**config.mk**
```make
export PLATFORM = asap7
export DESIGN_NAME = dmem_arbiter_flat
export DESIGN_NICKNAME = d
export VERILOG_FILES = /design/src/rtl/dmem_arbiter_pkg.sv /design/src/rtl/dmem_arbiter_if.sv /design/src/rtl/dmem_addr_decode.sv /design/src/rtl/dmem_arbiter.sv /design/src/flat_wrapper.sv
export SDC_FILE = /design/constraint.sdc
export NUM_CORES = 1
export LEC_CHECK = 0
export BUFFER_PORTS_ARGS = -buffer_cell BUFx2_ASAP7_75t_R
export CAP_MARGIN = 25
export CORE_ASPECT_RATIO = 1.25
export CORE_UTILIZATION = 42
export CORNER = WC
export CTS_CLUSTER_DIAMETER = 40
export DETAILED_ROUTE_END_ITERATION = 8
export HOLD_SLACK_MARGIN = 8.0
export PLACE_DENSITY_LB_ADDON = 0.08
export SETUP_SLACK_MARGIN = 40.0
export SKIP_CTS_REPAIR_TIMING = 1
export SLEW_MARGIN = 0
export SYNTH_ARGS = -nofsm -noshare
export SYNTH_HDL_FRONTEND = slang
export SYNTH_HIERARCHICAL = 1
export SYNTH_MINIMUM_KEEP_SIZE = 0
export SYNTH_SLANG_ARGS = --single-unit
```
**constraint.sdc**
```tcl
# times in ps, capacitances in fF
create_clock -name clk -period 1530 [get_ports clk]
set_clock_uncertainty 5 [all_clocks]
set_input_delay 306 -clock clk [delete_from_list [all_inputs] [get_ports clk]]
set_output_delay 306 -clock clk [all_outputs]
set_load 3 [all_outputs]
```
**src/rtl/dmem_arbiter_pkg.sv**
```systemverilog
// Shared types and constants for the two-master data-memory arbiter.
// The state encoding is fixed because debug tooling reads it.
package dmem_arbiter_pkg;

  typedef enum logic [1:0] {
    ST_IDLE = 2'd0,
    ST_OWN0 = 2'd1,
    ST_OWN1 = 2'd2
  } state_t;

  localparam logic [31:0] PERIPH_BASE_DEF = 32'h4000_0000;
  localparam logic [7:0]  LED_OFF         = 8'h0C;
  localparam logic [7:0]  DIGI_OFF        = 8'h10;

  typedef struct packed {
    logic        we;
    logic        byte_rd;
    logic [31:0] addr;
    logic [31:0] wdata;
  } dmem_req_t;

endpackage

```
**src/rtl/dmem_arbiter_if.sv**
```systemverilog
// Bus bundle between the two requesters, the arbiter and the data memory.
// The master modport is the requester/memory side, the slave modport is the arbiter.
interface dmem_arbiter_if;
  logic        m0_req, m0_we, m0_byte;
  logic [31:0] m0_addr, m0_wdata;
  logic        m1_req, m1_we, m1_byte;
  logic [31:0] m1_addr, m1_wdata;
  logic        m0_gnt, m1_gnt;
  logic        m0_rvalid, m1_rvalid;
  logic [31:0] rdata;
  logic [31:0] mem_addr, mem_wdata;
  logic        mem_read, mem_byteread, mem_write, mem_exwr;
  logic [31:0] mem_rdata;
  logic        bus_err;

  modport slave (
    input  m0_req, m0_we, m0_byte, m0_addr, m0_wdata,
    input  m1_req, m1_we, m1_byte, m1_addr, m1_wdata,
    input  mem_rdata,
    output m0_gnt, m1_gnt, m0_rvalid, m1_rvalid, rdata,
    output mem_addr, mem_wdata, mem_read, mem_byteread, mem_write, mem_exwr,
    output bus_err
  );

  modport master (
    output m0_req, m0_we, m0_byte, m0_addr, m0_wdata,
    output m1_req, m1_we, m1_byte, m1_addr, m1_wdata,
    output mem_rdata,
    input  m0_gnt, m1_gnt, m0_rvalid, m1_rvalid, rdata,
    input  mem_addr, mem_wdata, mem_read, mem_byteread, mem_write, mem_exwr,
    input  bus_err
  );
endinterface

```
**src/rtl/dmem_addr_decode.sv**
```systemverilog
// Peripheral window decode: a 256-byte window at PERIPH_BASE, in which only the
// LED and DIGI offsets accept writes.
module dmem_addr_decode
  import dmem_arbiter_pkg::*;
#(
  parameter logic [31:0] PERIPH_BASE = PERIPH_BASE_DEF
) (
  input  logic [31:0] i_addr,
  output logic        o_in_win,
  output logic        o_is_ex
);
  assign o_in_win = (i_addr[31:8] == PERIPH_BASE[31:8]);
  assign o_is_ex  = o_in_win && ((i_addr[7:0] == LED_OFF) || (i_addr[7:0] == DIGI_OFF));
endmodule

```
**src/rtl/dmem_arbiter.sv**
```systemverilog
// Two-master data-memory arbiter with bounded hold fairness, peripheral window
// routing and a registered shared read-data path.
module dmem_arbiter
  import dmem_arbiter_pkg::*;
#(
  parameter int unsigned HOLD_MAX    = 4,
  parameter logic [31:0] PERIPH_BASE = PERIPH_BASE_DEF
) (
  input  logic           clk,
  input  logic           reset,
  dmem_arbiter_if.slave  bus
);
  localparam int unsigned CW = (HOLD_MAX < 1) ? 1 : $clog2(HOLD_MAX + 1);

  state_t        r_state;
  logic [CW-1:0] r_hold_cnt;
  logic [31:0]   r_rdata;
  logic          r_rvalid0, r_rvalid1, r_bus_err;

  logic          w_gnt0, w_gnt1, w_any, w_hold_exp;
  logic          w_other_req, w_same_owner;
  logic          w_in_win, w_is_ex, w_bad;
  dmem_req_t     w_m0, w_m1, w_sel;

  assign w_m0 = '{we: bus.m0_we, byte_rd: bus.m0_byte, addr: bus.m0_addr, wdata: bus.m0_wdata};
  assign w_m1 = '{we: bus.m1_we, byte_rd: bus.m1_byte, addr: bus.m1_addr, wdata: bus.m1_wdata};

  assign w_hold_exp = (r_hold_cnt >= CW'(HOLD_MAX));

  // Grants are gated by reset so no access leaks out while the block is held.
  always_comb begin
    w_gnt0 = 1'b0;
    w_gnt1 = 1'b0;
    if (!reset) begin
      if (bus.m0_req && bus.m1_req) begin
        unique case (r_state)
          ST_OWN0: if (w_hold_exp) w_gnt1 = 1'b1; else w_gnt0 = 1'b1;
          ST_OWN1: if (w_hold_exp) w_gnt0 = 1'b1; else w_gnt1 = 1'b1;
          default: w_gnt0 = 1'b1;
        endcase
      end else begin
        w_gnt0 = bus.m0_req;
        w_gnt1 = bus.m1_req;
      end
    end
  end

  assign w_any        = w_gnt0 | w_gnt1;
  assign w_sel        = w_gnt1 ? w_m1 : w_m0;
  assign w_other_req  = w_gnt0 ? bus.m1_req : bus.m0_req;
  assign w_same_owner = (w_gnt0 && (r_state == ST_OWN0)) || (w_gnt1 && (r_state == ST_OWN1));

  dmem_addr_decode #(.PERIPH_BASE(PERIPH_BASE)) u_dec (
    .i_addr   (w_sel.addr),
    .o_in_win (w_in_win),
    .o_is_ex  (w_is_ex)
  );

  // Any window access except a write to LED/DIGI is an error, reads included.
  assign w_bad = w_any && w_in_win && !(w_sel.we && w_is_ex);

  assign bus.m0_gnt       = w_gnt0;
  assign bus.m1_gnt       = w_gnt1;
  assign bus.mem_addr     = w_sel.addr;
  assign bus.mem_wdata    = w_sel.wdata;
  assign bus.mem_write    = w_any &  w_sel.we & ~w_in_win;
  assign bus.mem_exwr     = w_any &  w_sel.we &  w_is_ex;
  assign bus.mem_read     = w_any & ~w_sel.we & ~w_in_win & ~w_sel.byte_rd;
  assign bus.mem_byteread = w_any & ~w_sel.we & ~w_in_win &  w_sel.byte_rd;
  assign bus.m0_rvalid    = r_rvalid0;
  assign bus.m1_rvalid    = r_rvalid1;
  assign bus.rdata        = r_rdata;
  assign bus.bus_err      = r_bus_err;

  // hold_cnt counts contended grants in the current run, including the grant
  // that started it, so each master gets exactly HOLD_MAX grants per turn.
  always_ff @(posedge clk or posedge reset) begin
    if (reset) begin
      r_state    <= ST_IDLE;
      r_hold_cnt <= '0;
      r_rdata    <= '0;
      r_rvalid0  <= 1'b0;
      r_rvalid1  <= 1'b0;
      r_bus_err  <= 1'b0;
    end else begin
      r_rvalid0 <= w_gnt0 & ~w_sel.we;
      r_rvalid1 <= w_gnt1 & ~w_sel.we;
      if (w_any && !w_sel.we)
        r_rdata <= w_in_win ? '0 : bus.mem_rdata;
      if (w_bad)
        r_bus_err <= 1'b1;
      if (!w_any) begin
        r_state    <= ST_IDLE;
        r_hold_cnt <= '0;
      end else begin
        r_state <= w_gnt1 ? ST_OWN1 : ST_OWN0;
        if (!w_other_req)
          r_hold_cnt <= '0;
        else if (w_same_owner)
          r_hold_cnt <= r_hold_cnt + 1'b1;
        else
          r_hold_cnt <= CW'(1);
      end
    end
  end
endmodule

```
**src/flat_wrapper.sv**
```systemverilog
// flat-port wrapper written by rule: the top's interface ports become plain ports
module dmem_arbiter_flat import dmem_arbiter_pkg::*;
#(
  parameter int unsigned HOLD_MAX    = 4,
  parameter logic [31:0] PERIPH_BASE = PERIPH_BASE_DEF
)
  (clk, reset, bus_m0_req, bus_m0_we, bus_m0_byte, bus_m0_addr, bus_m0_wdata, bus_m1_req, bus_m1_we, bus_m1_byte, bus_m1_addr, bus_m1_wdata, bus_mem_rdata, bus_m0_gnt, bus_m1_gnt, bus_m0_rvalid, bus_m1_rvalid, bus_rdata, bus_mem_addr, bus_mem_wdata, bus_mem_read, bus_mem_byteread, bus_mem_write, bus_mem_exwr, bus_bus_err);
  dmem_arbiter_if bus_i ();
  input  logic clk;
  input  logic reset;
  input wire logic [$bits(bus_i.m0_req)-1:0] bus_m0_req;
  input wire logic [$bits(bus_i.m0_we)-1:0] bus_m0_we;
  input wire logic [$bits(bus_i.m0_byte)-1:0] bus_m0_byte;
  input wire logic [$bits(bus_i.m0_addr)-1:0] bus_m0_addr;
  input wire logic [$bits(bus_i.m0_wdata)-1:0] bus_m0_wdata;
  input wire logic [$bits(bus_i.m1_req)-1:0] bus_m1_req;
  input wire logic [$bits(bus_i.m1_we)-1:0] bus_m1_we;
  input wire logic [$bits(bus_i.m1_byte)-1:0] bus_m1_byte;
  input wire logic [$bits(bus_i.m1_addr)-1:0] bus_m1_addr;
  input wire logic [$bits(bus_i.m1_wdata)-1:0] bus_m1_wdata;
  input wire logic [$bits(bus_i.mem_rdata)-1:0] bus_mem_rdata;
  output wire logic [$bits(bus_i.m0_gnt)-1:0] bus_m0_gnt;
  output wire logic [$bits(bus_i.m1_gnt)-1:0] bus_m1_gnt;
  output wire logic [$bits(bus_i.m0_rvalid)-1:0] bus_m0_rvalid;
  output wire logic [$bits(bus_i.m1_rvalid)-1:0] bus_m1_rvalid;
  output wire logic [$bits(bus_i.rdata)-1:0] bus_rdata;
  output wire logic [$bits(bus_i.mem_addr)-1:0] bus_mem_addr;
  output wire logic [$bits(bus_i.mem_wdata)-1:0] bus_mem_wdata;
  output wire logic [$bits(bus_i.mem_read)-1:0] bus_mem_read;
  output wire logic [$bits(bus_i.mem_byteread)-1:0] bus_mem_byteread;
  output wire logic [$bits(bus_i.mem_write)-1:0] bus_mem_write;
  output wire logic [$bits(bus_i.mem_exwr)-1:0] bus_mem_exwr;
  output wire logic [$bits(bus_i.bus_err)-1:0] bus_bus_err;
  assign bus_i.m0_req = bus_m0_req;
  assign bus_i.m0_we = bus_m0_we;
  assign bus_i.m0_byte = bus_m0_byte;
  assign bus_i.m0_addr = bus_m0_addr;
  assign bus_i.m0_wdata = bus_m0_wdata;
  assign bus_i.m1_req = bus_m1_req;
  assign bus_i.m1_we = bus_m1_we;
  assign bus_i.m1_byte = bus_m1_byte;
  assign bus_i.m1_addr = bus_m1_addr;
  assign bus_i.m1_wdata = bus_m1_wdata;
  assign bus_i.mem_rdata = bus_mem_rdata;
  assign bus_m0_gnt = bus_i.m0_gnt;
  assign bus_m1_gnt = bus_i.m1_gnt;
  assign bus_m0_rvalid = bus_i.m0_rvalid;
  assign bus_m1_rvalid = bus_i.m1_rvalid;
  assign bus_rdata = bus_i.rdata;
  assign bus_mem_addr = bus_i.mem_addr;
  assign bus_mem_wdata = bus_i.mem_wdata;
  assign bus_mem_read = bus_i.mem_read;
  assign bus_mem_byteread = bus_i.mem_byteread;
  assign bus_mem_write = bus_i.mem_write;
  assign bus_mem_exwr = bus_i.mem_exwr;
  assign bus_bus_err = bus_i.bus_err;
  dmem_arbiter #(.HOLD_MAX(HOLD_MAX), .PERIPH_BASE(PERIPH_BASE)) u_core (.clk(clk), .reset(reset), .bus(bus_i));
endmodule
```
==> results.md, run 1 <==
## STA
* unrepaired setup endpoints after global routing: false
* final setup violating endpoints: 0
* Max Slew Vio Count: 0
* part of the cycle the worst path needs: 0.910
* Max Fclk: 0.719 GHz
* total negative setup slack: 0 ps
* final critical-path setup slack: 138 ps
* measured slew at the worst slew-check pin: 257 ps
* min Tclk post-route: 1392 ps
* Final Hold Vio Count: 0
* remaining max-slew budget at the tightest pin: 0.197

## Floorplan
* row cnt: 41
* I/O pin total: 273
* die outline width: 11.0 um
* Initial Utilization: 0.432
* Die Outline Area: 147 sq um
* core box area: 99.2 sq um
* die span in y: 13.3 um

## Global route
* first-pass GRT wire length: 2030 um
* via count of the first global-routing pass: 4356
* maximum number of pins on one net before global-route repair: 70
* overall track demand over capacity in global routing: 0.106
* Congestion Overflow GR: 0

## Yosys
* post-synthesis instance area: 42.9 sq um
* yosys synthesis warning count: 34
* top post-synthesis cells by count: AO21x1 (67), AND2x2 (66), INVx1 (46)
* fraction of post-synthesis cell area in the top cell type by area: 0.354
* sequential-to-total area share from yosys stat: 0.354
* post-synthesis sequential element count: 40
* dominant register cell in the synthesized netlist: DFFASRHQNx1
* fraction of registers with async set/reset: 1.00
* most repeated cell in the gate-level netlist after synthesis: AO21x1
* mean area per synthesized cell: 0.120 sq um
* Post-Synthesis Cells: 358
* leading post-synthesis cells by cell area: DFFASRHQNx1 (35%), AO21x1 (14%), AND2x2 (13%)
* number of unique standard cell types used by synthesis: 28
* library cell with the largest summed area after synthesis: DFFASRHQNx1

## Clocking
* number of buffers added by the clock tree synthesis step: 5
* Root Driver: BUFx4
* sink count of the clock tree: 40
* clk slew on worst S/H paths: 33 ps
* clock tree from TritonCTS: built
* maximum number of buffers from clock root to sink: 2
* CTS HTree Levels: 2
* Clk Latency, worst-skew pair: 80 ps

## Critical path
* slowest cell on the critical path: INVx4
* number of buffers and inverters on the critical path: 5
* critical path's top delay family: simple AND/OR/NAND/NOR gates
* WP data required: 1219 ps
* Setup Crit Path Kind: in2out
* arrival time at the worst endpoint: 1081 ps
* crit-path max cell delay: 85 ps
* worst-path cell chain: BUFx2 -> OA211x2 -> AO31x2 -> OR2x6 -> INVx4 -> AND2x2 -> AO21x1 -> OR4x1 -> OR5x1 -> OR3x1 -> INVx1 -> OR3x1 -> INVx1 -> AND4x1 -> AO21x1 -> BUFx2
* Critical Path Fanout Max: 69
* Worst Setup End Kind: primary output
* Setup crit start kind: input pin

## Finish
* Layout Area Growth over Synthesis: 47.3%
* sequential cell area: 15.2 sq um
* fill count: 651
* area occupied by multi-input gates: 20.7 sq um
* antenna diode count: 0
* proportion of layout cells with a drive suffix above 1: 0.574
* post-layout net count: 792

## Detailed routing
* final WL: 1320 um
* Vias: 4311
* DRC errors left: 0
* Antenna Violating Nets Remaining: 0
* routed length on M2: 364 um
* number of iterations in the first detailed-routing pass: 3
* M4 layer wire length in the routed design: 249 um
* number of design-rule violations left by the first detailed-router iteration: 94
* routed via count divided by cell count: 6.10
* M3 routed wirelength: 565 um
* Routed wire per std cell: 1.86 um

## Min path
* path type of the worst min-delay path: reg2reg

## Job
* max-capacitance violation count: 0

## Pwr
* highest ir drop seen on vdd: 537 uV
* total power per unit cell area: 1200 mW/mm^2
* total leakage power: 0.692 uW

## Placement
* routability congestion estimate: 0.600
* pre-CTS setup slack: 151 ps
* number of input and output port buffers inserted: 272
* HPWL Detailed: 1130 um

## Run status
* run status: completed

## state kept, by name, summed over array words and instances, names as in the netlist
signal and cells:
u_core/r_state 2, u_core/bus.bus_err 1, u_core/r_hold_cnt 3, u_core/bus.rdata 32
u_core/bus.m0_rvalid 1, u_core/bus.m1_rvalid 1
## through the flow
stage | hold slack, ps | std cells | utilization | total power [uW] | area (sq um)
2_1_floorplan | 103 | 397 | - | 51.9 | 44.6
3_3_place_gp | 99.3 | 699 | 0.628 | 61.6 | 62.3
3_5_place_dp | 99.9 | 699 | 0.628 | 61.8 | 62.3
4_1_cts | 99.5 | 707 | 0.636 | 76.5 | 63.2
5_1_grt | 102 | 707 | 0.636 | 78.8 | 63.2
6_report | 99.3 | 707 | 0.636 | 76.0 | 63.2
## worst paths after layout
check	start	endpoint	slack, ps	cells after the start
min in group asynchronous	reset	u_core/r_state[1]	289	3
max	bus_m0_req	bus_mem_byteread	138	16
max reg2reg	u_core/r_hold_cnt[2]	u_core/bus.rdata[25]	559	14
min	u_core/bus.rdata[3]	u_core/bus.rdata[3]	99	2
max in group asynchronous	reset	u_core/bus.rdata[27]	1174	3
min reg2reg	u_core/bus.rdata[3]	u_core/bus.rdata[3]	99	2
## placed cells by master, fill, tap and decap left out, types with 2 or more instances in the layout
master,synthesis,routed
AND2x2,66,66
OR4x1,10,10
BUFx2,20,276
DFFASRHQNx1,40,40
AOI21x1,2,2
AO32x1,32,32
AOI211x1,2,2
AND3x1,6,6
AO21x1,67,67
XOR2x2,2,2
INVx1,46,45
AND4x1,3,3
OR3x1,5,5
BUFx4,0,5
NOR2x1,3,3
OR5x1,4,4
OAI21x1,2,2
NAND2x1,4,4
TIEHIx1,1,40
## power by group
part	total, uW	switching (uW)	internal, uW
logic	36.6	18.9	17.1
registers	24.6	1.12	23.4
clock network	14.8	7.34	7.46
## worst reg2reg max path: stages, from the launching register on
cell and delay, ps:
DFFASRHQNx1 120, OA211x2 60, AO31x2 45, OR2x6 78, INVx4 104, AND2x2 58
AO21x1 37, OR4x1 59, OR5x1 76, OR3x1 52, INVx1 21, OR3x1 39
OR4x1 38, OAI21x1 83, AO32x1 92
## cell families (layout without fill, tap and decap cells)
group / after synthesis / in the layout / synth area share
AND/OR/NAND/NOR: 104 / 104 / 0.223
other: 1 / 40 / 0.00102
XOR/XNOR: 2 / 2 / 0.00748
flip-flops: 40 / 40 / 0.354
buffers and inverters: 103 / 331 / 0.161
AO/OA/AOI/OAI: 108 / 108 / 0.253
## layer usage
layer  up-vias  global-route usage  part of all wire
M5           0              0.0673              0.10
M6           0                   0                 0
M4         139              0.0945              0.19
M3         389               0.194              0.43
M2        2096               0.177              0.28
M7           -                   0                 0
M1        1687                   -                 -
## layout make-up
| cell class | count | area share |
|---|---|---|
| multi-input cells | 214 | 0.328 |
| well taps | 82 | 0.0379 |
| flip-flops and latches | 40 | 0.240 |
| inverters | 47 | 0.0335 |
| clock buffers | 7 | 0.0125 |
| repair buffers | 276 | 0.319 |
| clock inverters | 1 | 0.00115 |
| tie cells | 40 | 0.0277 |
Note: power is estimated with default switching activity, not from simulation.
==> run 2: changes to the inputs <==
--- a/config.mk
+++ b/config.mk
@@ -8,6 +8,7 @@
 export BUFFER_PORTS_ARGS = -buffer_cell BUFx2_ASAP7_75t_R
 export CAP_MARGIN = 25
 export CORE_ASPECT_RATIO = 1.25
+export CORE_MARGIN = 1.5
 export CORE_UTILIZATION = 42
 export CORNER = WC
 export CTS_CLUSTER_DIAMETER = 40
==> results.md, run 2 (synthesized netlist as in run 1, its figures left out) <==
## Critical path
* setup slack of the most critical reg-to-reg path: 580 ps
* Setup crit start kind: input pin
* critical path's top delay family: simple AND/OR/NAND/NOR gates
* Worst Setup End Kind: primary output
* number of buffers and inverters on the critical path: 5
* worst-path cell chain: BUFx2 -> OA211x2 -> AO31x2 -> OR2x6 -> INVx4 -> AND2x2 -> AO21x1 -> OR4x1 -> OR5x1 -> OR3x1 -> INVx1 -> OR3x1 -> INVx1 -> AND4x1 -> AO21x1 -> BUFx2
* crit-path max cell delay: 75 ps
* arrival time at the worst endpoint: 1055 ps
* slowest cell on the critical path: INVx4
* WP data required: 1219 ps
* Critical Path Fanout Max: 73
* Setup Crit Path Kind: in2out

## STA
* Final Hold Vio Count: 0
* Fin Hold WS: 99.7 ps
* Max Fclk: 0.732 GHz
* unrepaired setup endpoints after global routing: false
* remaining max-slew budget at the tightest pin: 0.151
* total negative setup slack: 0 ps
* Max Slew Vio Count: 0
* final critical-path setup slack: 164 ps
* min Tclk post-route: 1366 ps
* final setup violating endpoints: 0
* measured slew at the worst slew-check pin: 272 ps
* part of the cycle the worst path needs: 0.893

## Pwr
* total power per unit cell area: 1210 mW/mm^2
* highest ir drop seen on vdd: 471 uV
* total leakage power: 0.697 uW

## Floorplan
* I/O pin total: 273
* core box area: 99.8 sq um
* die outline width: 12.0 um
* Die Outline Area: 172 sq um
* Initial Utilization: 0.429
* die span in y: 14.3 um
* row cnt: 41

## Detailed routing
* number of iterations in the first detailed-routing pass: 3
* Antenna Violating Nets Remaining: 0
* number of design-rule violations left by the first detailed-router iteration: 84
* routed via count divided by cell count: 6.17
* final WL: 1470 um
* Vias: 4370
* Routed wire per std cell: 2.08 um
* DRC errors left: 0

## Global route
* maximum number of pins on one net before global-route repair: 74
* overall track demand over capacity in global routing: 0.0993
* Congestion Overflow GR: 0
* first-pass GRT wire length: 2220 um
* via count of the first global-routing pass: 4369

## Finish
* flip-flop count of the largest register after layout: 32
* proportion of layout cells with a drive suffix above 1: 0.575
* most frequent cells in the layout: BUFx2 (276), AO21x1 (67), AND2x2 (66), INVx1 (45)
* Layout Area Growth over Synthesis: 47.8%
* area occupied by multi-input gates: 20.7 sq um
* antenna diode count: 0
* sequential cell area: 15.2 sq um
* area of all placed cells without fillers: 63.4 sq um
* most common cell after layout, fill and taps aside: BUFx2
* fill count: 592
* post-layout net count: 793

## Placement
* number of input and output port buffers inserted: 272
* dpl cell area: 62.2 sq um
* routability congestion estimate: 0.601
* pre-CTS setup slack: 170 ps
* HPWL Detailed: 1260 um

## Clocking
* clk slew on worst S/H paths: 36 ps
* CTS HTree Levels: 2
* maximum number of buffers from clock root to sink: 2
* sink count of the clock tree: 40
* clock tree from TritonCTS: built
* Clk Latency, worst-skew pair: 81 ps
* Root Driver: BUFx4
* number of buffers added by the clock tree synthesis step: 5

## Min path
* path type of the worst min-delay path: reg2reg

## Job
* max-capacitance violation count: 0

## Run status
* run status: completed

## run 2: cell types whose count changed in the layout (fill, tap and decap cells not counted)
cell    previous run  this run
BUFx6f             0         2
BUFx3              1         0
## run 2: final cells by class
type,count,area share
well taps,82,0.0377
clock inverters,1,0.00115
clock buffers,7,0.0124
multi-input cells,214,0.327
inverters,47,0.0334
repair buffers,277,0.321
tie cells,40,0.0276
flip-flops and latches,40,0.239
## run 2: final timing paths
| kind | start | endpoint | depth (start not counted) |
|---|---|---|---|
| max | bus_m0_req | bus_mem_byteread | 16 |
| min in group asynchronous | reset | u_core/r_state[1] | 3 |
| min | u_core/bus.rdata[5] | u_core/bus.rdata[5] | 2 |
| min reg2reg | u_core/bus.rdata[5] | u_core/bus.rdata[5] | 2 |
| max reg2reg | u_core/r_state[1] | u_core/bus.rdata[2] | 14 |
| max in group asynchronous | reset | u_core/bus.rdata[17] | 3 |
## run 2: layer usage
metal | vias to the layer above | wire (um) | GRT usage | share of wire
M6 | 0 | 0 | 0 | 0
M3 | 384 | 600 | 0.174 | 0.41
M2 | 2148 | 409 | 0.160 | 0.28
M4 | 149 | 278 | 0.0882 | 0.19
M1 | 1689 | - | - | -
M7 | - | 0 | 0 | 0
M5 | 0 | 182 | 0.0774 | 0.12
## run 2: power by group
group / switching [uW] / internal, uW / total [uW]
logic: 19.2 / 17.2 / 37.0
registers: 1.13 / 23.4 / 24.6
clock network: 7.69 / 7.47 / 15.2
total: 28.0 / 48.0 / 76.8
## run 2: per-stage QoR
| step | instances | util | total power, uW |
|---|---|---|---|
| finish | 708 | 0.635 | 76.8 |
| CTS | 706 | 0.632 | 77.1 |
| floorplan | 397 | - | 51.9 |
| detailed placement | 698 | 0.623 | 62.1 |
| global placement | 698 | 0.623 | 61.8 |
| global route | 708 | 0.635 | 79.6 |
## run 2: worst reg2reg max path: stages (launching register included)
cell and delay [ps]:
DFFASRHQNx1 122, OA211x2 77, AO31x2 39, OR2x6 63
INVx4 92, AND2x2 74, AO21x1 29, OR4x1 27
OR5x1 31, OR3x1 31, INVx1 19, OR3x1 55
OR2x2 45, OAI21x1 118, AO32x1 90
==> run 3: changes to the inputs <==
--- a/config.mk
+++ b/config.mk
@@ -5,11 +5,11 @@
 export SDC_FILE = /design/constraint.sdc
 export NUM_CORES = 1
 export LEC_CHECK = 0
-export BUFFER_PORTS_ARGS = -buffer_cell BUFx2_ASAP7_75t_R
+export BUFFER_PORTS_ARGS = -buffer_cell BUFx4_ASAP7_75t_R
 export CAP_MARGIN = 25
 export CORE_ASPECT_RATIO = 1.25
 export CORE_MARGIN = 1.5
-export CORE_UTILIZATION = 42
+export CORE_UTILIZATION = 30
 export CORNER = WC
 export CTS_CLUSTER_DIAMETER = 40
 export DETAILED_ROUTE_END_ITERATION = 8
==> results.md, run 3 (synthesized netlist as in run 1, its figures left out) <==
## Run status
* run status: completed

## STA
* Max Slew Vio Count: 0
* min Tclk post-route: 1380 ps
* total negative setup slack: 0 ps
* remaining max-slew budget at the tightest pin: 0.108
* Final Hold Vio Count: 0
* Max Fclk: 0.725 GHz
* unrepaired setup endpoints after global routing: false
* part of the cycle the worst path needs: 0.902
* final setup violating endpoints: 0
* measured slew at the worst slew-check pin: 286 ps

## Placement
* number of cells after detailed placement: 715
* dpl cell area: 70.7 sq um
* HPWL Detailed: 1370 um
* number of input and output port buffers inserted: 272
* routability congestion estimate: 0.567

## Critical path
* worst-path cell chain: BUFx4 -> OA211x2 -> AO31x2 -> OR2x6 -> INVx4 -> AND2x2 -> AO21x1 -> OR4x1 -> OR5x1 -> OR3x1 -> INVx1 -> OR3x1 -> INVx1 -> AND4x1 -> AO21x1 -> BUFx4
* WP data required: 1219 ps
* Critical Path Fanout Max: 69
* critical path's top delay family: simple AND/OR/NAND/NOR gates
* number of buffers and inverters on the critical path: 5
* Setup Crit Path Kind: in2out
* Worst Setup End Kind: primary output
* crit-path max cell delay: 81 ps
* arrival time at the worst endpoint: 1069 ps
* Setup crit start kind: input pin
* slowest cell on the critical path: OR2x6

## Clocking
* Root Driver: BUFx4
* sink count of the clock tree: 40
* number of buffers added by the clock tree synthesis step: 5
* CTS HTree Levels: 2
* maximum number of buffers from clock root to sink: 2
* clock tree from TritonCTS: built
* clk slew on worst S/H paths: 32 ps
* Clk Latency, worst-skew pair: 78 ps

## Min path
* path type of the worst min-delay path: reg2reg

## Pwr
* total leakage power: 0.902 uW
* overall power of the completed layout: 83.4 uW
* total power per unit cell area: 1170 mW/mm^2
* highest ir drop seen on vdd: 681 uV

## Detailed routing
* Routed wire per std cell: 2.16 um
* DRC errors left: 0
* number of iterations in the first detailed-routing pass: 2
* Antenna Violating Nets Remaining: 0
* routed via count divided by cell count: 6.04
* final WL: 1560 um
* number of design-rule violations left by the first detailed-router iteration: 64
* Vias: 4364

## Finish
* area of all placed cells without fillers: 71.5 sq um
* most common cell after layout, fill and taps aside: BUFx4
* post-layout net count: 792
* antenna diode count: 0
* flip-flop count of the largest register after layout: 32
* proportion of layout cells with a drive suffix above 1: 0.574
* most frequent cells in the layout: BUFx4 (277), AO21x1 (67), AND2x2 (66), INVx1 (45)
* Layout Area Growth over Synthesis: 66.7%
* number of cells in the finished layout apart from fillers: 722

## Global route
* first-pass GRT wire length: 2380 um
* overall track demand over capacity in global routing: 0.0831
* via count of the first global-routing pass: 4475
* Congestion Overflow GR: 0
* maximum number of pins on one net before global-route repair: 70

## Job
* max-capacitance violation count: 0

## Floorplan
* Initial Utilization: 0.305
* die span in y: 16.4 um
* I/O pin total: 273
* Die Outline Area: 224 sq um
* core box area: 141 sq um
* die outline width: 13.7 um
* row cnt: 49

-- run 3: tightest hold or removal path: cells and delay by family (launching register included) --
kind | cells | cell delay (ps)
DFF | 1 | 80
AOI/OAI and AO/OA | 1 | 34
buffers and inverters | 1 | 15
-- run 3: layout make-up --
cell class	count	area [sq um]
Timing Repair Buffer	276	28.1
Inverter	47	2.11
Fill cell	784	69.3
Clock buffer	7	0.787
Sequential cell	40	15.2
Multi-Input combinational cell	214	20.7
Tie cell	40	1.75
Tap cell	98	2.86
-- run 3: power by group --
part	total [uW]	switching, uW	internal (uW)	leakage, uW
sequential	24.6	1.12	23.4	0.0869
clock	14.1	6.87	7.25	0.0134
combinational	44.7	19.2	24.7	0.802
-- run 3: path summary, 6_finish.rpt --
kind                                         to            startpoint  slack [ps]  cells past startpoint
max in group asynchronous  u_core/bus.rdata[19]                 reset        1120                      3
min reg2reg                u_core/bus.rdata[17]  u_core/bus.rdata[17]          99                      2
max                            bus_mem_byteread            bus_m0_req         150                     16
min in group asynchronous  u_core/bus.m1_rvalid                 reset         333                      3
min                        u_core/bus.rdata[17]  u_core/bus.rdata[17]          99                      2
max reg2reg                 u_core/bus.rdata[8]     u_core/r_state[0]         565                     14
-- run 3: per-layer routing --
| layer | routed length, um | up-vias | track usage | part of all wire |
|---|---|---|---|---|
| M1 | - | 1686 | - | - |
| M2 | 453 | 2133 | 0.133 | 0.29 |
| M3 | 614 | 404 | 0.146 | 0.39 |
| M4 | 313 | 141 | 0.0856 | 0.20 |
| M5 | 178 | 0 | 0.0519 | 0.11 |
| M6 | 0 | 0 | 0 | 0 |
| M7 | 0 | - | 0 | 0 |
-- run 3: stage by stage --
stage               hold WS [ps]  setup slack (ps)  utilization
finish                      98.9               150        0.508
floorplan                    103               103            -
detailed placement           100               157        0.502
global placement            99.4               164        0.502
CTS                         99.6               153        0.508
global route                 103               106        0.508
